Note: the PDK is modified. The flow below ran on ASAP7 with modified .lib files, in which the cells' delays, pin capacitances and power were randomly rescaled. The results are therefore not those of the original ASAP7. The other PDK files (.lef, .gds, wire RC) are unchanged.

`src/rtl/servo_pkg.sv`:
```
// Shared servo definitions: angle type, ramp FSM states and the system clock rate
// used by both the ramp limiter and the PWM stage.
package servo_pkg;

    localparam int ANGLE_W       = 8;
    localparam int ANGLE_MAX_DEG = 180;
    localparam int CLK_HZ        = 50_000_000;

    typedef logic [ANGLE_W-1:0] angle_t;

    typedef enum logic [1:0] {
        IDLE   = 2'd0,
        RAMP   = 2'd1,
        SETTLE = 2'd2
    } ramp_state_e;

    // Tick counter width: enough bits to hold the larger of the two interval limits.
    function automatic int cnt_width(input int step_ticks, input int settle_ticks);
        int m;
        int w;
        m = (step_ticks > settle_ticks) ? step_ticks : settle_ticks;
        w = $clog2(m);
        return (w < 1) ? 1 : w;
    endfunction

endpackage

```
`src/rtl/servo_angle_ramp_if.sv`:
```
// Target-command handshake plus the angle/status outputs of the servo ramp limiter.
// master drives targets and hold; slave is the ramp limiter itself.
interface servo_angle_ramp_if;
    import servo_pkg::*;

    angle_t target_angle;
    logic   target_valid;
    logic   target_ready;
    logic   hold;
    angle_t angle;
    logic   busy;
    logic   at_target;
    logic   clamped;

    modport master (
        output target_angle, target_valid, hold,
        input  target_ready, angle, busy, at_target, clamped
    );

    modport slave (
        input  target_angle, target_valid, hold,
        output target_ready, angle, busy, at_target, clamped
    );

endinterface

```
`src/rtl/ramp_tick_counter.sv`:
```
// Clearable tick counter with enable; wraps to zero on the cycle it reaches the
// runtime terminal value 'last' and flags that cycle combinationally.
module ramp_tick_counter #(
    parameter int CNT_W = 3
) (
    input  logic             clk,
    input  logic             reset_n,
    input  logic             clear,
    input  logic             en,
    input  logic [CNT_W-1:0] last,
    output logic             terminal
);

    logic [CNT_W-1:0] count_reg;
    logic [CNT_W-1:0] count_next;

    assign terminal = (count_reg == last);

    always_comb begin
        count_next = count_reg;
        if (clear) begin
            count_next = '0;
        end else if (en) begin
            count_next = terminal ? '0 : count_reg + CNT_W'(1);
        end
    end

    always_ff @(posedge clk or negedge reset_n) begin
        if (!reset_n) begin
            count_reg <= '0;
        end else begin
            count_reg <= count_next;
        end
    end

endmodule

```
`src/rtl/servo_angle_ramp.sv`:
```
// Slew-rate limiter ahead of the servo PWM stage: steps the angle 1 degree per
// STEP_TICKS toward the accepted target, then settles. Optional lower clamp: SERVO_SOFT_LIMIT_EN.
module servo_angle_ramp
    import servo_pkg::*;
#(
    parameter int STEP_TICKS   = 500_000,
    parameter int SETTLE_TICKS = 1_000_000,
    parameter int HOME_ANGLE   = 90,
    parameter int MAX_ANGLE    = ANGLE_MAX_DEG
`ifdef SERVO_SOFT_LIMIT_EN
    ,
    parameter int MIN_ANGLE    = 0
`endif
) (
    input  logic               clk,
    input  logic               reset_n,
    servo_angle_ramp_if.slave  bus
);

    localparam int               CNT_W       = cnt_width(STEP_TICKS, SETTLE_TICKS);
    localparam logic [CNT_W-1:0] STEP_LAST   = CNT_W'(STEP_TICKS - 1);
    localparam logic [CNT_W-1:0] SETTLE_LAST = CNT_W'(SETTLE_TICKS - 1);
    localparam angle_t           MAX_A       = angle_t'(MAX_ANGLE);

`ifdef SERVO_SOFT_LIMIT_EN
    localparam angle_t MIN_A    = angle_t'(MIN_ANGLE);
    localparam int     HOME_FIT = (HOME_ANGLE < MIN_ANGLE) ? MIN_ANGLE :
                                  (HOME_ANGLE > MAX_ANGLE) ? MAX_ANGLE : HOME_ANGLE;
    localparam angle_t HOME_RST = angle_t'(HOME_FIT);

    generate
        if (MIN_ANGLE > MAX_ANGLE) begin : g_bad_limits
            $error("servo_angle_ramp: MIN_ANGLE exceeds MAX_ANGLE");
        end
        if (HOME_ANGLE != HOME_FIT) begin : g_home_forced
            $warning("servo_angle_ramp: HOME_ANGLE outside soft limits, forced into range");
        end
    endgenerate
`else
    localparam angle_t HOME_RST = angle_t'(HOME_ANGLE);
`endif

    ramp_state_e state_reg, state_next;
    angle_t      angle_reg, angle_next;
    angle_t      tgt_reg, tgt_next;
    logic        clamped_reg, clamped_next;
    logic        ready_reg, busy_reg, at_target_reg;

    angle_t           tgt_clamped;
    logic             clamp_hit;
    angle_t           angle_step;
    logic             accept;
    logic             cnt_clear, cnt_en, cnt_terminal;
    logic [CNT_W-1:0] cnt_last;

    assign accept     = bus.target_valid && ready_reg;
    assign angle_step = (angle_reg < tgt_reg) ? angle_reg + 8'd1 : angle_reg - 8'd1;
    assign cnt_last   = (state_reg == SETTLE) ? SETTLE_LAST : STEP_LAST;

    always_comb begin
        tgt_clamped = bus.target_angle;
        clamp_hit   = 1'b0;
        if (bus.target_angle > MAX_A) begin
            tgt_clamped = MAX_A;
            clamp_hit   = 1'b1;
        end
`ifdef SERVO_SOFT_LIMIT_EN
        else if (bus.target_angle < MIN_A) begin
            tgt_clamped = MIN_A;
            clamp_hit   = 1'b1;
        end
`endif
    end

    ramp_tick_counter #(
        .CNT_W (CNT_W)
    ) u_tick (
        .clk      (clk),
        .reset_n  (reset_n),
        .clear    (cnt_clear),
        .en       (cnt_en),
        .last     (cnt_last),
        .terminal (cnt_terminal)
    );

    always_comb begin
        state_next   = state_reg;
        angle_next   = angle_reg;
        tgt_next     = tgt_reg;
        clamped_next = 1'b0;
        cnt_clear    = 1'b0;
        cnt_en       = 1'b0;
        unique case (state_reg)
            IDLE: begin
                if (accept) begin
                    tgt_next     = tgt_clamped;
                    clamped_next = clamp_hit;
                    if (tgt_clamped != angle_reg) begin
                        state_next = RAMP;
                        cnt_clear  = 1'b1;
                    end
                end
            end
            RAMP: begin
                if (!bus.hold) begin
                    cnt_en = 1'b1;
                    // Counter wraps on the step edge, so SETTLE starts from zero.
                    if (cnt_terminal) begin
                        angle_next = angle_step;
                        if (angle_step == tgt_reg) begin
                            state_next = SETTLE;
                        end
                    end
                end
            end
            SETTLE: begin
                if (!bus.hold) begin
                    cnt_en = 1'b1;
                    if (cnt_terminal) begin
                        state_next = IDLE;
                    end
                end
            end
            default: state_next = IDLE;
        endcase
    end

    always_ff @(posedge clk or negedge reset_n) begin
        if (!reset_n) begin
            state_reg     <= IDLE;
            angle_reg     <= HOME_RST;
            tgt_reg       <= HOME_RST;
            clamped_reg   <= 1'b0;
            ready_reg     <= 1'b1;
            busy_reg      <= 1'b0;
            at_target_reg <= 1'b1;
        end else begin
            state_reg     <= state_next;
            angle_reg     <= angle_next;
            tgt_reg       <= tgt_next;
            clamped_reg   <= clamped_next;
            ready_reg     <= (state_next == IDLE);
            busy_reg      <= (state_next != IDLE);
            at_target_reg <= (state_next == IDLE);
        end
    end

    assign bus.target_ready = ready_reg;
    assign bus.angle        = angle_reg;
    assign bus.busy         = busy_reg;
    assign bus.at_target    = at_target_reg;
    assign bus.clamped      = clamped_reg;

endmodule
```
`src/flat_wrapper.sv`:
```
// flat-port wrapper written by rule: the top's interface ports become plain ports
module servo_angle_ramp_flat import servo_pkg::*;
#(
    parameter int STEP_TICKS   = 500_000,
    parameter int SETTLE_TICKS = 1_000_000,
    parameter int HOME_ANGLE   = 90,
    parameter int MAX_ANGLE    = ANGLE_MAX_DEG

)
  (clk, reset_n, bus_target_angle, bus_target_valid, bus_hold, bus_target_ready, bus_angle, bus_busy, bus_at_target, bus_clamped);
  servo_angle_ramp_if bus_i ();
  input  logic clk;
  input  logic reset_n;
  input wire logic [$bits(bus_i.target_angle)-1:0] bus_target_angle;
  input wire logic [$bits(bus_i.target_valid)-1:0] bus_target_valid;
  input wire logic [$bits(bus_i.hold)-1:0] bus_hold;
  output wire logic [$bits(bus_i.target_ready)-1:0] bus_target_ready;
  output wire logic [$bits(bus_i.angle)-1:0] bus_angle;
  output wire logic [$bits(bus_i.busy)-1:0] bus_busy;
  output wire logic [$bits(bus_i.at_target)-1:0] bus_at_target;
  output wire logic [$bits(bus_i.clamped)-1:0] bus_clamped;
  assign bus_i.target_angle = bus_target_angle;
  assign bus_i.target_valid = bus_target_valid;
  assign bus_i.hold = bus_hold;
  assign bus_target_ready = bus_i.target_ready;
  assign bus_angle = bus_i.angle;
  assign bus_busy = bus_i.busy;
  assign bus_at_target = bus_i.at_target;
  assign bus_clamped = bus_i.clamped;
  servo_angle_ramp #(.STEP_TICKS(STEP_TICKS), .SETTLE_TICKS(SETTLE_TICKS), .HOME_ANGLE(HOME_ANGLE), .MAX_ANGLE(MAX_ANGLE)) u_core (.clk(clk), .reset_n(reset_n), .bus(bus_i));
endmodule
```
`config.mk`:
```
export PLATFORM = asap7
export DESIGN_NAME = servo_angle_ramp_flat
export DESIGN_NICKNAME = d
export VERILOG_FILES = /design/src/rtl/servo_pkg.sv /design/src/rtl/servo_angle_ramp_if.sv /design/src/rtl/ramp_tick_counter.sv /design/src/rtl/servo_angle_ramp.sv /design/src/flat_wrapper.sv
export SDC_FILE = /design/constraint.sdc
export NUM_CORES = 1
export LEC_CHECK = 0
export BUFFER_PORTS_ARGS = -buffer_cell BUFx4_ASAP7_75t_R
export CORE_MARGIN = 1
export CORE_UTILIZATION = 50
export CORNER = WC
export CTS_CLUSTER_SIZE = 8
export DETAILED_ROUTE_END_ITERATION = 6
export PLACE_DENSITY = 0.74
export SYNTH_ARGS = -nofsm -noshare
export SYNTH_HDL_FRONTEND = slang
export SYNTH_SLANG_ARGS = --single-unit
export WC_NLDM_LIB_FILES = /design/modified/asap7sc7p5t_AO_RVT_SS_nldm_211120.lib /design/modified/asap7sc7p5t_INVBUF_RVT_SS_nldm_220122.lib /design/modified/asap7sc7p5t_OA_RVT_SS_nldm_211120.lib /design/modified/asap7sc7p5t_SIMPLE_RVT_SS_nldm_211120.lib /design/modified/asap7sc7p5t_SEQ_RVT_SS_nldm_220123.lib
```
`constraint.sdc`:
```
# times in ps, capacitances in fF
create_clock -name clk -period 3130 [get_ports clk]
set_input_delay 626 -clock clk [delete_from_list [all_inputs] [get_ports clk]]
set_output_delay 626 -clock clk [all_outputs]
set_load 2 [all_outputs]
```
`asap7_excerpts/config.mk`:
```
# Some lines of asap7/config.mk
# The design's config.mk overrides what is set with ?=.
export DONT_USE_CELLS          = *x1p*_ASAP7* *xp*_ASAP7*
export DONT_USE_CELLS          += SDF* ICG*
export IO_PLACER_H             ?= M4
export IO_PLACER_V             ?= M5
export MIN_ROUTING_LAYER       ?= M2
export MIN_CLK_ROUTING_LAYER   ?= M4
export MAX_ROUTING_LAYER       ?= M7
```
`asap7_excerpts/tech.lef`:
```
# Some lines of asap7/lef/asap7_tech_1x_201209.lef
LAYER M1
  TYPE ROUTING ;
  DIRECTION VERTICAL ;
  PITCH 0.036 ;
  WIDTH 0.018 ;
END M1
LAYER M2
  TYPE ROUTING ;
  DIRECTION HORIZONTAL ;
  WIDTH 0.018 ;
  PITCH 0.045 0.036 ;
END M2
LAYER M3
  TYPE ROUTING ;
  DIRECTION VERTICAL ;
  PITCH 0.036 ;
  WIDTH 0.018 ;
END M3
LAYER M4
  TYPE ROUTING ;
  DIRECTION HORIZONTAL ;
  PITCH 0.048 ;
  WIDTH 0.024 ;
END M4
LAYER M5
  TYPE ROUTING ;
  DIRECTION VERTICAL ;
  PITCH 0.048 ;
  WIDTH 0.024 ;
END M5
LAYER M6
  TYPE ROUTING ;
  DIRECTION HORIZONTAL ;
  PITCH 0.064 ;
  WIDTH 0.032 ;
END M6
LAYER M7
  TYPE ROUTING ;
  DIRECTION VERTICAL ;
  PITCH 0.064 ;
  WIDTH 0.032 ;
  TYPE ROUTING ;
  DIRECTION VERTICAL ;
END M7
# Some lines of asap7/lef/asap7sc7p5t_28_R_1x_220121a.lef
SITE asap7sc7p5t
  CLASS CORE ;
  SIZE 0.054 BY 0.270 ;
END asap7sc7p5t
```
`asap7_excerpts/setRC.tcl`:
```
# Some lines of asap7/setRC.tcl
# Resistance in kohm and capacitance in fF, per um of wire. Final timing uses extracted values instead.
set_layer_rc -layer M2 -resistance 4.62311E-02 -capacitance 1.84542E-01
set_layer_rc -layer M3 -resistance 3.63251E-02 -capacitance 1.53955E-01
set_layer_rc -layer M4 -resistance 2.03083E-02 -capacitance 1.89434E-01
set_layer_rc -layer M5 -resistance 1.93005E-02 -capacitance 1.71593E-01
set_layer_rc -layer M6 -resistance 1.18619E-02 -capacitance 1.76146E-01
set_layer_rc -layer M7 -resistance 1.25311E-02 -capacitance 1.47030E-01
set_wire_rc -signal -resistance 3.23151E-02 -capacitance 1.73323E-01
set_wire_rc -clock -resistance 5.13971E-02 -capacitance 1.44549E-01
```
`asap7_excerpts/modified/cells.lib`:
```
/* modified .lib: these are not the original PDK's values */
/* Excerpt of the modified library that the flow read. Cells: for some kinds of gate, the type with
   the most total area after synthesis of run 1. Some cells of the worst setup path after synthesis
   of run 1 are included. Some of that path's arcs have their delay table, with only the index
   points near the path's slews and loads. Of an arc's conditions, only those that set its delay on
   the path are kept. The other tables are samples, cut to their first index points. Units and
   nominal conditions, the same in each file, are given once. Everything else is left out. */
/* /design/modified/asap7sc7p5t_AO_RVT_SS_nldm_211120.lib (modified) */
library (asap7sc7p5t_AO_RVT_SS_nldm_211120) {
  delay_model : table_lookup;
  capacitive_load_unit (1,ff);
  leakage_power_unit : "1pW";
  time_unit : "1ps";
  voltage_unit : "1V";
  input_threshold_pct_fall : 50;
  input_threshold_pct_rise : 50;
  nom_voltage : 0.63;
  output_threshold_pct_fall : 50;
  output_threshold_pct_rise : 50;
  slew_lower_threshold_pct_fall : 10;
  slew_lower_threshold_pct_rise : 10;
  slew_upper_threshold_pct_fall : 90;
  slew_upper_threshold_pct_rise : 90;
  lu_table_template (delay_template_7x7_x1) {
    variable_1 : input_net_transition;
    variable_2 : total_output_net_capacitance;
  }
  power_lut_template (power_template_7x7_x1) {
    variable_1 : input_transition_time;
    variable_2 : total_output_net_capacitance;
  }
  cell (AO21x1_ASAP7_75t_R) {
    area : 0.08748;
    leakage_power () {
      value : 2584.82;
    }
    pin (Y) {
      direction : output;
      function : "(A1 * A2) + (B)";
      timing () {
        related_pin : "B";
        timing_sense : positive_unate;
        timing_type : combinational;
        when : "(!A1 * A2)";
        cell_rise (delay_template_7x7_x1) {
          index_1 ("20, 40");
          index_2 ("0.72, 1.44, 2.88");
          values ( \
            "33.5048, 40.1019, 52.7814", \
            "41.1069, 47.7977, 60.4916" \
          );
        }
      }
      internal_power () {
        related_pin : "B";
        when : "(!A1 * !A2)";
        rise_power (power_template_7x7_x1) {
          index_1 ("5, 10, 20");
          index_2 ("0.72, 1.44, 2.88");
          values ( \
            "0.0966039, 0.0997729, 0.102195", \
            "0.0938056, 0.0970972, 0.099748", \
            "0.0886606, 0.0915731, 0.094871" \
          );
        }
      }
    }
    pin (A1) {
      direction : input;
      capacitance : 0.493926;
    }
    pin (A2) {
      direction : input;
      capacitance : 0.507122;
    }
    pin (B) {
      direction : input;
      capacitance : 0.507975;
    }
  }
}
/* /design/modified/asap7sc7p5t_INVBUF_RVT_SS_nldm_220122.lib (modified) */
library (asap7sc7p5t_INVBUF_RVT_SS_nldm_211120) {
  lu_table_template (delay_template_7x7_x1) {
    variable_1 : input_net_transition;
    variable_2 : total_output_net_capacitance;
  }
  cell (BUFx2_ASAP7_75t_R) {
    area : 0.0729;
    leakage_power () {
      value : 2281.94;
    }
    pin (Y) {
      direction : output;
      function : "A";
      timing () {
        related_pin : "A";
        timing_sense : positive_unate;
        timing_type : combinational;
        cell_rise (delay_template_7x7_x1) {
          index_1 ("20, 40, 80");
          index_2 ("2.88, 5.76");
          values ( \
            "49.2386, 62.7759", \
            "58.7943, 72.3442", \
            "73.2711, 86.9985" \
          );
        }
      }
    }
    pin (A) {
      direction : input;
      capacitance : 0.501435;
    }
  }
  cell (INVx1_ASAP7_75t_R) {
    area : 0.04374;
    leakage_power () {
      value : 1060.74;
    }
    pin (Y) {
      direction : output;
      function : "!A";
      timing () {
        related_pin : "A";
        timing_sense : negative_unate;
        timing_type : combinational;
        cell_rise (delay_template_7x7_x1) {
          index_1 ("5, 10");
          index_2 ("0.72, 1.44, 2.88");
          values ( \
            "14.1092, 20.7651, 33.9078", \
            "16.6218, 23.3236, 36.4814" \
          );
        }
      }
    }
    pin (A) {
      direction : input;
      capacitance : 0.578766;
    }
  }
}
/* /design/modified/asap7sc7p5t_OA_RVT_SS_nldm_211120.lib (modified) */
library (asap7sc7p5t_OA_RVT_SS_nldm_211120) {
  lu_table_template (delay_template_7x7_x1) {
    variable_1 : input_net_transition;
    variable_2 : total_output_net_capacitance;
  }
  cell (OA21x2_ASAP7_75t_R) {
    area : 0.10206;
    leakage_power () {
      value : 3618.74;
    }
    pin (Y) {
      direction : output;
      function : "(A1 * B) + (A2 * B)";
      timing () {
        related_pin : "A2";
        timing_sense : positive_unate;
        timing_type : combinational;
        cell_fall (delay_template_7x7_x1) {
          index_1 ("5, 10, 20, 40, 80");
          index_2 ("1.44, 2.88, 5.76");
          values ( \
            "53.4407, 61.2145, 73.9567", \
            "55.1419, 62.9244, 75.6972", \
            "59.1634, 66.9532, 79.7169", \
            "68.2803, 76.031, 88.4423", \
            "83.5394, 91.5813, 104.715" \
          );
        }
      }
    }
    pin (A1) {
      direction : input;
      capacitance : 0.384754;
    }
    pin (A2) {
      direction : input;
      capacitance : 0.407193;
    }
    pin (B) {
      direction : input;
      capacitance : 0.398706;
    }
  }
}
/* /design/modified/asap7sc7p5t_SIMPLE_RVT_SS_nldm_211120.lib (modified) */
library (asap7sc7p5t_SIMPLE_RVT_SS_nldm_211120) {
  lu_table_template (delay_template_7x7_x1) {
    variable_1 : input_net_transition;
    variable_2 : total_output_net_capacitance;
  }
  power_lut_template (power_template_7x7_x1) {
    variable_1 : input_transition_time;
    variable_2 : total_output_net_capacitance;
  }
  cell (AND3x1_ASAP7_75t_R) {
    area : 0.08748;
    leakage_power () {
      value : 2171.23;
    }
    pin (Y) {
      direction : output;
      function : "(A * B * C)";
    }
    pin (A) {
      direction : input;
      capacitance : 0.471854;
    }
    pin (B) {
      direction : input;
      capacitance : 0.439574;
    }
    pin (C) {
      direction : input;
      capacitance : 0.438895;
    }
  }
  cell (AND5x1_ASAP7_75t_R) {
    area : 0.11664;
    pin (Y) {
      direction : output;
      function : "(A * B * C * D * E)";
      timing () {
        related_pin : "E";
        timing_sense : positive_unate;
        timing_type : combinational;
        cell_rise (delay_template_7x7_x1) {
          index_1 ("5, 10, 20, 40");
          index_2 ("5.76, 11.52");
          values ( \
            "100.8, 142.381", \
            "102.185, 143.728", \
            "104.346, 145.91", \
            "107.925, 149.499" \
          );
        }
      }
    }
    pin (A) {
      direction : input;
      capacitance : 0.413681;
    }
    pin (B) {
      direction : input;
      capacitance : 0.372454;
    }
    pin (C) {
      direction : input;
      capacitance : 0.371315;
    }
    pin (D) {
      direction : input;
      capacitance : 0.371068;
    }
    pin (E) {
      direction : input;
      capacitance : 0.403765;
    }
  }
  cell (FAx1_ASAP7_75t_R) {
    area : 0.20412;
    leakage_power () {
      value : 5460.73;
    }
    pin (CON) {
      direction : output;
      function : "(!A * !B) + (!A * !CI) + (!B * !CI)";
      timing () {
        related_pin : "A";
        timing_sense : negative_unate;
        timing_type : combinational;
        cell_rise (delay_template_7x7_x1) {
          index_1 ("5, 10, 20");
          index_2 ("0.72, 1.44");
          values ( \
            "38.6021, 50.9512", \
            "40.8569, 53.2439", \
            "44.8399, 57.2709" \
          );
        }
      }
    }
    pin (SN) {
      direction : output;
      function : "(A * B * !CI) + (A * !B * CI) + (!A * B * CI) + (!A * !B * !CI)";
    }
    pin (A) {
      direction : input;
      capacitance : 1.24425;
    }
    pin (B) {
      direction : input;
      capacitance : 1.36143;
    }
    pin (CI) {
      direction : input;
      capacitance : 1.03311;
    }
  }
  cell (NAND2x1_ASAP7_75t_R) {
    area : 0.08748;
    leakage_power () {
      value : 1876.62;
    }
    pin (Y) {
      direction : output;
      function : "(!A) + (!B)";
      timing () {
        related_pin : "A";
        timing_sense : negative_unate;
        timing_type : combinational;
        cell_rise (delay_template_7x7_x1) {
          index_1 ("5, 10, 20");
          index_2 ("0.72, 1.44, 2.88");
          values ( \
            "24.3049, 32.0116, 47.1004", \
            "26.9746, 34.7475, 49.8989", \
            "32.7187, 40.4445, 55.5964" \
          );
        }
      }
    }
    pin (A) {
      direction : input;
      capacitance : 0.767666;
    }
    pin (B) {
      direction : input;
      capacitance : 0.767289;
    }
  }
  cell (NOR2x1_ASAP7_75t_R) {
    area : 0.08748;
    leakage_power () {
      value : 1785.34;
    }
    pin (Y) {
      direction : output;
      function : "(!A * !B)";
      timing () {
        related_pin : "B";
        timing_sense : negative_unate;
        timing_type : combinational;
        cell_rise (delay_template_7x7_x1) {
          index_1 ("10, 20, 40, 80");
          index_2 ("0.72, 1.44, 2.88");
          values ( \
            "16.4646, 22.2799, 33.6339", \
            "20.1468, 25.9215, 37.3577", \
            "25.0017, 32.7715, 45.0916", \
            "31.0079, 41.227, 57.9036" \
          );
        }
      }
    }
    pin (A) {
      direction : input;
      capacitance : 0.742762;
    }
    pin (B) {
      direction : input;
      capacitance : 0.754967;
    }
  }
  cell (OR2x2_ASAP7_75t_R) {
    area : 0.08748;
    pin (Y) {
      direction : output;
      function : "(A) + (B)";
      timing () {
        related_pin : "B";
        timing_sense : positive_unate;
        timing_type : combinational;
        cell_rise (delay_template_7x7_x1) {
          index_1 ("10, 20, 40");
          index_2 ("1.44, 2.88, 5.76, 11.52");
          values ( \
            "37.9569, 45.3162, 58.9278, 84.9254", \
            "42.9431, 50.3637, 63.8859, 89.8926", \
            "52.5969, 59.9902, 73.4721, 99.4127" \
          );
        }
      }
    }
    pin (A) {
      direction : input;
      capacitance : 0.421;
    }
    pin (B) {
      direction : input;
      capacitance : 0.433271;
    }
  }
  cell (OR3x1_ASAP7_75t_R) {
    area : 0.08748;
    leakage_power () {
      value : 2764;
    }
    pin (Y) {
      direction : output;
      function : "(A) + (B) + (C)";
    }
    pin (A) {
      direction : input;
      capacitance : 0.488769;
    }
    pin (B) {
      direction : input;
      capacitance : 0.454704;
    }
    pin (C) {
      direction : input;
      capacitance : 0.455167;
    }
  }
  cell (TIEHIx1_ASAP7_75t_R) {
    area : 0.04374;
    leakage_power () {
      value : 1.65892;
    }
    pin (H) {
      direction : output;
      function : "1";
    }
  }
  cell (XNOR2x2_ASAP7_75t_R) {
    area : 0.16038;
    leakage_power () {
      value : 4788.74;
    }
    pin (Y) {
      direction : output;
      function : "(A * B) + (!A * !B)";
      timing () {
        related_pin : "B";
        timing_sense : positive_unate;
        timing_type : combinational;
        when : "A";
        cell_rise (delay_template_7x7_x1) {
          index_1 ("20, 40");
          index_2 ("1.44, 2.88");
          values ( \
            "38.822, 45.0535", \
            "46.0585, 52.2521" \
          );
        }
      }
      internal_power () {
        related_pin : "B";
        when : "!A";
        rise_power (power_template_7x7_x1) {
          index_1 ("5, 10, 20");
          index_2 ("1.44, 2.88");
          values ( \
            "0.349179, 0.35416", \
            "0.345983, 0.35086", \
            "0.342832, 0.347737" \
          );
        }
      }
    }
    pin (A) {
      direction : input;
      capacitance : 0.84806;
    }
    pin (B) {
      direction : input;
      capacitance : 0.807264;
    }
  }
}
/* /design/modified/asap7sc7p5t_SEQ_RVT_SS_nldm_220123.lib (modified) */
library (asap7sc7p5t_SEQ_RVT_SS_nldm_220123) {
  lu_table_template (delay_template_7x7) {
    variable_1 : input_net_transition;
    variable_2 : total_output_net_capacitance;
  }
  power_lut_template (passive_power_template_7x1) {
    variable_1 : input_transition_time;
  }
  cell (DFFASRHQNx1_ASAP7_75t_R) {
    area : 0.37908;
    leakage_power () {
      value : 10171.2;
    }
    pin (QN) {
      direction : output;
      function : "IQN";
      timing () {
        related_pin : "CLK";
        timing_sense : non_unate;
        timing_type : rising_edge;
        cell_rise (delay_template_7x7) {
          index_1 ("5, 10");
          index_2 ("0.72, 1.44");
          values ( \
            "92.7557, 102.757", \
            "95.0213, 105.04" \
          );
        }
      }
    }
    pin (CLK) {
      direction : input;
      capacitance : 0.442662;
      internal_power () {
        when : "(!D * !RESETN * !SETN * !QN)";
        rise_power (passive_power_template_7x1) {
          index_1 ("5, 10");
          values ( \
            "0.220759, 0.219124" \
          );
        }
      }
    }
    pin (D) {
      direction : input;
      capacitance : 0.538367;
    }
    pin (RESETN) {
      direction : input;
      capacitance : 0.718106;
    }
    pin (SETN) {
      direction : input;
      capacitance : 1.04694;
    }
    ff (IQN,IQNN) {
      clear : "!SETN";
      clocked_on : "CLK";
      next_state : "!D";
      preset : "!RESETN";
    }
  }
}
```
(results with the modified .lib)
## Use of the excerpt's cells after synthesis of run 1

Cells by type:

| cell type | count | total area (µm²) |
|---|---|---|
| DFFASRHQNx1 | 41 | 15.542 |
| XNOR2x2 | 22 | 3.528 |
| AO21x1 | 29 | 2.537 |
| INVx1 | 44 | 1.925 |
| OR3x1 | 21 | 1.837 |
| AND3x1 | 19 | 1.662 |
| OA21x2 | 16 | 1.633 |
| BUFx2 | 19 | 1.385 |
| NOR2x1 | 12 | 1.050 |
| AND5x1 | 6 | 0.700 |
| NAND2x1 | 8 | 0.700 |
| OR2x2 | 6 | 0.525 |
| FAx1 | 1 | 0.204 |
| TIEHIx1 | 1 | 0.044 |
| types not in the excerpt (16) | 65 | 7.480 |
| total | 310 | 40.751 |

## Slew, load and delay along the worst setup path after synthesis of run 1

No wires, ideal clock.

| start of the path | value |
|---|---|
| kind | in2reg |
| arrival at the input port | 626.0 ps |

Arcs:

| cell type | pins | edges | slew at the input (ps) | fanout | load capacitance (fF) | arc delay (ps) | output arrival (ps) |
|---|---|---|---|---|---|---|---|
| OA21x2 | A2->Y | fall->fall | 0.0 | 1 | 0.36 | 45.9 | 671.9 |
| OA211x2 | A2->Y | fall->fall | 18.4 | 3 | 1.42 | 76.4 | 748.3 |
| OA21x2 | A2->Y | fall->fall | 35.9 | 6 | 3.03 | 74.8 | 823.2 |
| NOR2x1 | B->Y | fall->rise | 38.1 | 1 | 0.81 | 25.5 | 848.6 |
| XNOR2x2 | B->Y | rise->rise | 32.2 | 1 | 0.40 | 38.8 | 887.4 |
| AND5x1 | E->Y | rise->rise | 14.7 | 1 | 0.43 | 64.8 | 952.2 |
| OR2x2 | B->Y | rise->rise | 23.7 | 7 | 3.10 | 53.1 | 1005.3 |
| AND3x1 | A->Y | rise->rise | 42.0 | 7 | 3.05 | 65.9 | 1071.2 |
| BUFx2 | A->Y | rise->rise | 57.1 | 10 | 4.80 | 74.0 | 1145.3 |
| AND4x1 | D->Y | rise->rise | 56.7 | 1 | 0.50 | 55.1 | 1200.4 |
| AO21x1 | B->Y | rise->rise | 23.4 | 1 | 0.54 | 33.1 | 1233.5 |

| end of the path | value |
|---|---|
| data arrival time | 1233.5 ps |
| data required time | 3085.2 ps |
| path slack | 1851.7 ps |

(results with the modified .lib)
==> results.yml, run 1 <==
run_status:
  status: "finished, final reports clean"
routing:
  antenna_left: 0
  drc: 0
  drt-total-wl_um: 734
  routedWlPerCell_um: 1.715
  wl_m2_um: 298
  top_layer_used: "M5"
  first_pass_iters: 4
  route.m4.wl_um: 62
  routed_via_density: 6.916
  via_count: 2960
  route.m3.wl_um: 355
  first_iter_violations: 140
cells_and_area:
  largest_reg_flops: 20
  multiInputGateArea_um2: 21.65
  drive_gt1_share_pct: 28.18
  final_cell_area_um2: 45.94
  syn_to_final_growth_pct: 12.74
  antenna_cells: 0
  nets: 374
  regArea_um2: 15.54
  fill_cells: 448
critical_path:
  required_ps: 3220
  setup.worst_path.end_class: "register"
  arrival_ps: 1364
  critPathMaxFanout: 16
  crit_chain: "BUFx4, OA21x2, OA211x2, OAI21x1, AND2x2, XNOR2x2, AND5x1, OR2x2, AND3x1, OA21x2, OA22x2"
  cp_slowest_stage_delay_ps: 124
  crit_type: "in -> reg"
  cp_common_cell: "OA21x2"
  cpMaxStageDelayCell: "AND3x1"
  cp-start-kind: "input pin"
global_routing:
  grt.total_usage_pct: 7.581
  grt_pass1_vias: 2633
  overflow: 0
  grt_pass1_wl_um: 1208
  grt_start_max_net_pins: 42
timing:
  setup_slack_ps: 1856
  period_needed_ps: 1274
  slew_headroom_pct: 29.16
  slew_viol_final: 0
  fin_crit_sh_pct: 40.71
  hold_violations: 0
  tns_ps: 0
  setup_viol: 0
  rsz0062_at_grt: "no"
  max_freq_ghz: 0.7848
  worst_pin_slew_ps: 226.7
  finalClockSkew_ps: 12.92
pwr:
  ir_drop_uv: 240.2
  p_leak_uw: 0.7704
  p_per_area_nw_per_um2: 871.6
clocking:
  cts_setup_buffers: 0
  clockBufferDepth: 2
  cts_buffers: 5
  cts_root_buffer: "BUFx2"
  h-tree-depth: 2
  cts_tree: "done"
  cts_hold_buf: 0
  clock_latency_ps: 123
  cts_resized: 0
  clk_pin_slew_ps: 90
  clock_sinks: 41
synthesis:
  synth_compound_area_share_pct: 17.78
  synth_top_cell_by_area: "DFFASRHQNx1"
  yosys_register_bits: 41
  synth-xor-area-share_pct: 11.02
  synthTopCellsByArea: "DFFASRHQNx1 (38%), XNOR2x2 (8.7%), AO21x1 (6.2%)"
  synth_fa_ha_area_share_pct: 0.8229
  avgSynthCellArea_um2: 0.1315
  yosys_warnings: 1
  synth.distinct_cells: 30
  syn_area_um2: 40.75
  synth-simple-area-share_pct: 23.51
  synth_comb_area_leader: "simple AND/OR/NAND/NOR gates"
  ys_seq_area_share_pct: 38.14
  synthCells: 310
  synth_top_cell_area_share_pct: 38.14
die:
  num_rows: 33
  die_h_um: 11.03
  die_x_um: 11.03
  ioPinCount: 24
  die_area_um2: 121.6
  initial_core_util_pct: 51.02
  core_area_um2: 79.87
placement:
  post-place-ws_ps: 1727
  dpl_cell_area_um2: 45.31
  dp_hpwl_um: 552.8
  gp_congestion: 0.5933
  port_buffers: 23
min_path:
  hold_class: "reg -> reg"
flow_run:
  cap_viol_max_count: 0
[worst max-delay path: cells and delay by family]
kind / cells / cell delay (ps)
buffers and inverters: 1 / 52
XOR/XNOR: 1 / 36
AND/OR/NAND/NOR: 4 / 325
AO/OA/AOI/OAI: 5 / 322
[stage by stage]
step / instances / hold slack (ps) / power, µW / util (%)
finish: 428 / 112.3 / 40.04 / 57.52
global route: 428 / 117.3 / 41.60 / 57.52
CTS: 428 / 112.9 / 40.11 / 57.52
detailed placement: 420 / 116.1 / 34.05 / 56.74
floorplan: 350 / 108.5 / 32.26 / -
global placement: 420 / 117.0 / 33.78 / 56.74
[path summary, 6_finish.rpt]
| path | end | slack, ps | from | cells past startpoint |
|---|---|---|---|---|
| max | u_core.u_tick.count_reg[19] | 1856 | bus_target_angle[1] | 11 |
| min | u_core.tgt_reg[6] | 112 | u_core.tgt_reg[6] | 1 |
| max reg2reg | u_core.state_reg[1] | 2025 | u_core.bus.angle[0] | 14 |
| min reg2reg | u_core.tgt_reg[6] | 112 | u_core.tgt_reg[6] | 1 |
| max in group asynchronous | u_core.tgt_reg[4] | 2466 | reset_n | 1 |
| min in group asynchronous | u_core.u_tick.count_reg[8] | 528 | reset_n | 1 |
[cell families (layout without fill, tap and decap cells)]
logic type | after synthesis | after routing
and+or+nand+nor | 103 | 103
AOI/OAI and AO/OA | 70 | 70
buffers and inverters | 65 | 77
DFF | 41 | 41
xor gates and xnor gates | 28 | 28
adders and majority gates | 2 | 2
other | 1 | 41
[final cells by class]
type / count / area share [%]
well taps: 66 / 4.189
clock inverters: 3 / 0.5712
flip-flops and latches: 41 / 33.83
inverters: 45 / 4.316
tie cells: 41 / 3.904
repair buffers: 24 / 5.268
clock buffers: 5 / 0.7934
multi-input cells: 203 / 47.13
[cell usage in the layout, fill, tap and decap left out, types with 5 or more instances in the layout]
master / Yosys / final
OR5x1: 5 / 5
AO21x1: 29 / 29
OA21x2: 16 / 16
AND5x1: 6 / 6
OAI21x1: 6 / 6
NOR2x1: 12 / 12
OR3x1: 21 / 21
XOR2x2: 6 / 6
DFFASRHQNx1: 41 / 41
OA211x2: 7 / 7
AND2x2: 9 / 9
OR2x2: 6 / 6
XNOR2x2: 22 / 22
INVx1: 44 / 44
AOI21x1: 5 / 5
TIEHIx1: 1 / 41
BUFx4: 0 / 23
AND3x1: 19 / 19
NAND2x1: 8 / 8
BUFx2: 19 / 6
OR4x1: 6 / 6
AND4x1: 11 / 11
[where the power goes]
| part | internal [µW] | switching [µW] |
|---|---|---|
| registers | 13.7 | 2.55 |
| logic | 10.0 | 6.84 |
| clock network | 1.79 | 4.42 |
| total | 25.5 | 13.8 |
[Yosys cell counts]
cell type and n:
AND2x2 9, AND3x1 19, AND4x1 11, AND5x1 6, AO21x1 29, AO22x1 1
AO32x1 2, AOI211x1 1, AOI21x1 5, AOI22x1 1, BUFx2 19, BUFx6f 1
DFFASRHQNx1 41, FAx1 1, INVx1 44, INVx2 1, MAJx2 1, NAND2x1 8
NOR2x1 12, OA211x2 7, OA21x2 16, OA22x2 2, OAI21x1 6, OR2x2 6
OR3x1 21, OR4x1 6, OR5x1 5, TIEHIx1 1, XNOR2x2 22, XOR2x2 6
[per-layer routing]
metal,GRT usage (%),vias up
M3,14.58,144
M4,1.938,21
M1,-,1116
M6,0,0
M5,2.150,0
M2,18.49,1679
M7,0,-
Power figures use the tool's default switching activity.
==> run 2, diff against run 1 <==
- ABC_AREA: default -> 1
- clock period: 3130 -> 1310 ps (I/O delays scaled with it)
(results with the modified .lib)
==> run 2 against run 1 <==
- sequential power rose to 2.6 times the previous value
- combinational power grew to 6.1 times the previous value
- routed wire length grew 19%
- clock skew hardly changed
- synthesized cell count increased by 31%
- design area increased by 22%
- register-to-register slack worse by 1700 ps
- die area rose by 19%
- hold slack improved by 6.6 ps
- non-clock buffer count unchanged
- count of clock-buffer cells in the layout rose by 1
==> results.yml, run 2 <==
run_status:
  status: "finished, final reports clean"
die:
  die_x_um: 12.04
  num_rows: 36
  die_h_um: 12.04
  die_area_um2: 145.0
  core_area_um2: 97.10
  ioPinCount: 24
  initial_core_util_pct: 51.92
routing:
  wl_m2_um: 378
  route.m4.wl_um: 69
  routed_via_density: 6.330
  top_layer_used: "M5"
  first_pass_iters: 3
  route.m3.wl_um: 415
  via_count: 3393
  first_iter_violations: 57
  antenna_left: 0
  drt-total-wl_um: 877
  routedWlPerCell_um: 1.636
  drc: 0
timing:
  slew_viol_final: 0
  setup_viol: 0
  hold_slack_ps: 118.9
  setup_slack_ps: 291.5
  slew_headroom_pct: 28.09
  hold_violations: 0
  max_freq_ghz: 0.9819
  tns_ps: 0
  worst_pin_slew_ps: 230.1
  period_needed_ps: 1018
  rsz0062_at_grt: "no"
  finalClockSkew_ps: 12.96
  fin_crit_sh_pct: 77.75
critical_path:
  critPathMaxFanout: 11
  cp_common_cell: "AOI21x1"
  cp-start-kind: "register"
  required_ps: 1402
  crit_type: "reg -> reg"
  cp_num_buf_inv: 3
  arrival_ps: 1111
  crit_family: "compound AO/OA/AOI/OAI gates"
  cp_slowest_stage_delay_ps: 187
  cpMaxStageDelayCell: "DFFASRHQNx1"
  setup.worst_path.end_class: "register"
  crit_chain: "INVx2, NOR2x1, AOI21x1, OAI21x1, AOI21x1, BUFx2, AO21x1, INVx1, AOI21x1, AOI21x1, OAI21x1, AOI21x1, AOI21x1, NOR2x1, NAND2x1"
global_routing:
  grt_start_max_net_pins: 42
  grt_pass1_vias: 3137
  overflow: 0
  grt_pass1_wl_um: 1485
  grt.total_usage_pct: 7.684
clocking:
  clock_latency_ps: 123
  cts_buffers: 5
  cts_hold_buf: 0
  cts_setup_buffers: 0
  clock_sinks: 41
  clockBufferDepth: 2
  clk_pin_slew_ps: 88
  h-tree-depth: 2
  cts_root_buffer: "BUFx2"
  cts_resized: 0
  cts_tree: "done"
pwr:
  p_leak_uw: 0.9299
  fin_total_pwr_uw: 164.0
  ir_drop_uv: 1064
  p_per_area_nw_per_um2: 2927
synthesis:
  yosys-top-cells-count: "INVx1 (66), NOR2x1 (66), XOR2x2 (44)"
  async_flop_share_pct: 100.0
  syn_area_um2: 50.42
  yosys_warnings: 1
  synth_top_cell_area_share_pct: 30.83
  synthTopCellsByArea: "DFFASRHQNx1 (31%), XOR2x2 (14%), NOR2x1 (11%)"
  synth_top_cell_by_area: "DFFASRHQNx1"
  ys_seq_area_share_pct: 30.83
  avgSynthCellArea_um2: 0.1245
  synth_flop_cell: "DFFASRHQNx1"
  synth.distinct_cells: 31
  yosys_register_bits: 41
  synthCells: 405
min_path:
  hold_class: "reg -> reg"
cells_and_area:
  multiInputGateArea_um2: 30.38
  syn_to_final_growth_pct: 11.10
  final_util_pct: 57.69
  drive_gt1_share_pct: 24.14
  antenna_cells: 0
  largest_reg_flops: 20
  fill_cells: 533
  regArea_um2: 15.54
  nets: 476
  mostFrequentLayoutCells: "INVx1 (66), NOR2x1 (66), XOR2x2 (44), DFFASRHQNx1 (41), TIEHIx1 (41)"
flow_run:
  cap_viol_max_count: 0
placement:
  port_buffers: 23
  post-place-ws_ps: 260.6
  dp_hpwl_um: 685
  gp_congestion: 0.5540
-- run 2: stage by stage --
stage          std cells  instance area (µm²)
2_1_floorplan        445                52.17
3_3_place_gp         528                55.37
3_5_place_dp         528                55.37
4_1_cts              536                56.02
5_1_grt              536                56.02
6_report             536                56.02
-- run 2: kinds of logic after synthesis --
group                    count (synthesis)  synth area share [%]
XOR/XNOR                                47                 14.98
adder cells (fa/ha/maj)                  1                0.4049
AO/OA/AOI/OAI                           82                 17.21
buffers and inverters                   83                 8.820
flip-flops                              41                 30.83
AND/OR/NAND/NOR                        150                 27.67
other                                    1               0.08676
-- run 2: final timing paths --
| path | startpoint | endpoint | slack, ps | cells past startpoint |
|---|---|---|---|---|
| max | u_core.tgt_reg[7] | u_core.bus.busy | 292 | 15 |
| min | u_core.u_tick.count_reg[16] | u_core.u_tick.count_reg[16] | 119 | 1 |
| max reg2reg | u_core.tgt_reg[7] | u_core.bus.busy | 292 | 15 |
| min reg2reg | u_core.u_tick.count_reg[16] | u_core.u_tick.count_reg[16] | 119 | 1 |
| max in group asynchronous | reset_n | u_core.tgt_reg[1] | 1008 | 1 |
| min in group asynchronous | reset_n | u_core.bus.angle[2] | 170 | 1 |
-- run 2: where the power goes --
part	switching, µW	internal, µW	leakage [µW]
Sequential	7.50	34.3	0.234
Combinational	52.2	53.7	0.684
Clock	10.3	5.08	0.0117
Total	69.9	93.1	0.930
-- run 2: final cells by class --
class | instances | share of cell area [%]
Clock buffer | 6 | 0.8589
Clock inverter | 2 | 0.2863
Inverter | 70 | 5.596
Multi-Input combinational cell | 280 | 54.24
Sequential cell | 41 | 27.75
Tap cell | 72 | 3.748
Tie cell | 41 | 3.201
Timing Repair Buffer | 24 | 4.321
-- run 2: per-layer routing --
metal	track usage, %	up-vias
M1	-	1336
M2	19.62	1898
M3	14.70	146
M4	1.520	13
M5	1.655	0
M6	0	0
M7	0	-
==> run 3, diff against run 2 <==
- clock period: 1310 -> 990 ps (I/O delays scaled with it)
(results with the modified .lib)
==> run 3 against run 2 <==
- utilization rose by 1.2 points
- die area did not move
- total power rose by 35%
- clock power rose by 36%
- combinational power rose by 36%
- first-iteration DRC count fell by 32%
- count of clock-buffer cells in the layout did not move
- clock skew fell by 0.69 ps
- hold slack got worse by 8.4 ps
- global-route usage rose by 0.056 points
- largest power group unchanged
- highest routed layer unchanged
==> results.yml, run 3 (synthesis results as in run 2) <==
timing:
  hold_violations: 0
  slew_viol_final: 0
  setup_slack_ps: 43.27
  fin_crit_sh_pct: 95.63
  rsz0062_at_grt: "no"
  tns_ps: 0
  worst_pin_slew_ps: 226.7
  setup_viol: 0
  finalClockSkew_ps: 12.26
  period_needed_ps: 946.7
  slew_headroom_pct: 29.15
  max_freq_ghz: 1.056
global_routing:
  grt_pass1_wl_um: 1491
  grt_start_max_net_pins: 42
  overflow: 0
  grt.total_usage_pct: 7.740
  grt_pass1_vias: 3253
critical_path:
  cp-start-kind: "register"
  arrival_ps: 1032
  rr_worst_depth: 15
  reg2reg_slack_ps: 43
  required_ps: 1075
  crit_type: "reg -> reg"
  reg2reg_to: "u_core.bus.target_ready"
  setup.worst_path.end_class: "register"
  r2r-start: "u_core.tgt_reg[7]"
  critPathMaxFanout: 14
clocking:
  clockBufferDepth: 2
  h-tree-depth: 2
  clock_latency_ps: 119
  clk_pin_slew_ps: 81
  clock_sinks: 41
  cts_buffers: 5
  cts_root_buffer: "BUFx2"
  cts_tree: "done"
  cts_resized: 0
cells_and_area:
  largest_reg_flops: 20
  mostFrequentLayoutCells: "INVx1 (66), NOR2x1 (66), XOR2x2 (44), DFFASRHQNx1 (41), TIEHIx1 (41)"
  syn_to_final_growth_pct: 13.45
  regArea_um2: 15.54
  final_cell_area_um2: 57.20
  drive_gt1_share_pct: 26.51
  stdcell_count: 551
  final_util_pct: 58.90
  fill_cells: 539
  multiInputGateArea_um2: 30.38
  antenna_cells: 0
  nets: 492
pwr:
  ir_drop_uv: 1495
  p_per_area_nw_per_um2: 3862
  p_leak_uw: 0.9600
routing:
  drt-total-wl_um: 878
  first_pass_iters: 2
  drc: 0
  wl_m2_um: 371
  antenna_left: 0
  via_count: 3397
  routed_via_density: 6.165
  route.m3.wl_um: 411
  route.m4.wl_um: 82
  routedWlPerCell_um: 1.593
  first_iter_violations: 39
die:
  die_h_um: 12.04
  initial_core_util_pct: 51.92
  die_x_um: 12.04
  ioPinCount: 24
  core_area_um2: 97.10
  die_area_um2: 145.0
  num_rows: 36
placement:
  post-place-ws_ps: 48.69
  port_buffers: 23
  dpl_cell_area_um2: 56.12
  dp.cells: 538
  dp_hpwl_um: 702.8
  gp_congestion: 0.5559
flow_run:
  cap_viol_max_count: 0
run_status:
  status: "finished, final reports clean"
min_path:
  hold_class: "in -> async"
[run 3: changes by cell type in the layout (fill, tap and decap cells not counted), sizes merged]
cell and delta:
BUF +16, INV -1
[run 3: repair_timing]
item                                    CTS  global route
endpoints found under the setup margin    0             2
setup buffers                             0             6
hold buffers                              0             0
[run 3: where the power goes]
| group | switching (µW) | total, µW | internal, µW |
|---|---|---|---|
| Sequential | 9.05 | 54.7 | 45.4 |
| Combinational | 70.6 | 145 | 73.9 |
| Clock | 12.6 | 21.0 | 8.44 |
[run 3: worst max-delay path by stage]
stage | start | depth (start not counted) | end
finish | u_core.tgt_reg[7] | 15 | u_core.bus.target_ready
global route | u_core.tgt_reg[7] | 15 | u_core.bus.target_ready
CTS | u_core.tgt_reg[7] | 16 | u_core.bus.target_ready
detailed placement | u_core.tgt_reg[7] | 16 | u_core.bus.target_ready
global placement | u_core.tgt_reg[7] | 15 | u_core.bus.target_ready
floorplan | u_core.bus.angle[1] | 18 | u_core.bus.busy
[run 3: critical path: stages, from the launching register on]
cell and delay [ps]:
DFFASRHQNx1 175, INVx2 53, NOR2x1 35, AOI21x1 45, OAI21x1 50, AOI21x1 49
BUFx3 87, XOR2x1 61, NOR2x2 40, AOI21x1 49, AOI21x1 60, OAI21x1 50
AOI21x1 43, NAND2x1 47, OAI21x1 41, NOR2x2 23
[run 3: metal layers]
metal / GRT usage (%) / part of all wire [%] / up-vias
M1: - / - / 1368
M5: 1.740 / 1.5 / 0
M6: 0 / 0 / 0
M3: 14.78 / 47 / 143
M4: 1.792 / 9.3 / 11
M7: 0 / 0 / -
M2: 19.48 / 42 / 1875
[run 3: layout make-up]
| class | instances | area share, % |
|---|---|---|
| Tap cell | 72 | 3.671 |
| Tie cell | 41 | 3.135 |
| Timing Repair Buffer | 40 | 6.296 |
| Sequential cell | 41 | 27.17 |
| Clock buffer | 6 | 0.9941 |
| Multi-Input combinational cell | 280 | 53.12 |
| Inverter | 70 | 5.481 |
| Clock inverter | 1 | 0.1275 |
[run 3: through the flow]
stage,power (µW),hold WS (ps)
after detailed placement,198.6,118.9
after global routing,231.2,104.3
final,220.9,110.5
after CTS,219.6,109.8
after global placement,196.5,118.5
after floorplan,185.1,111.4
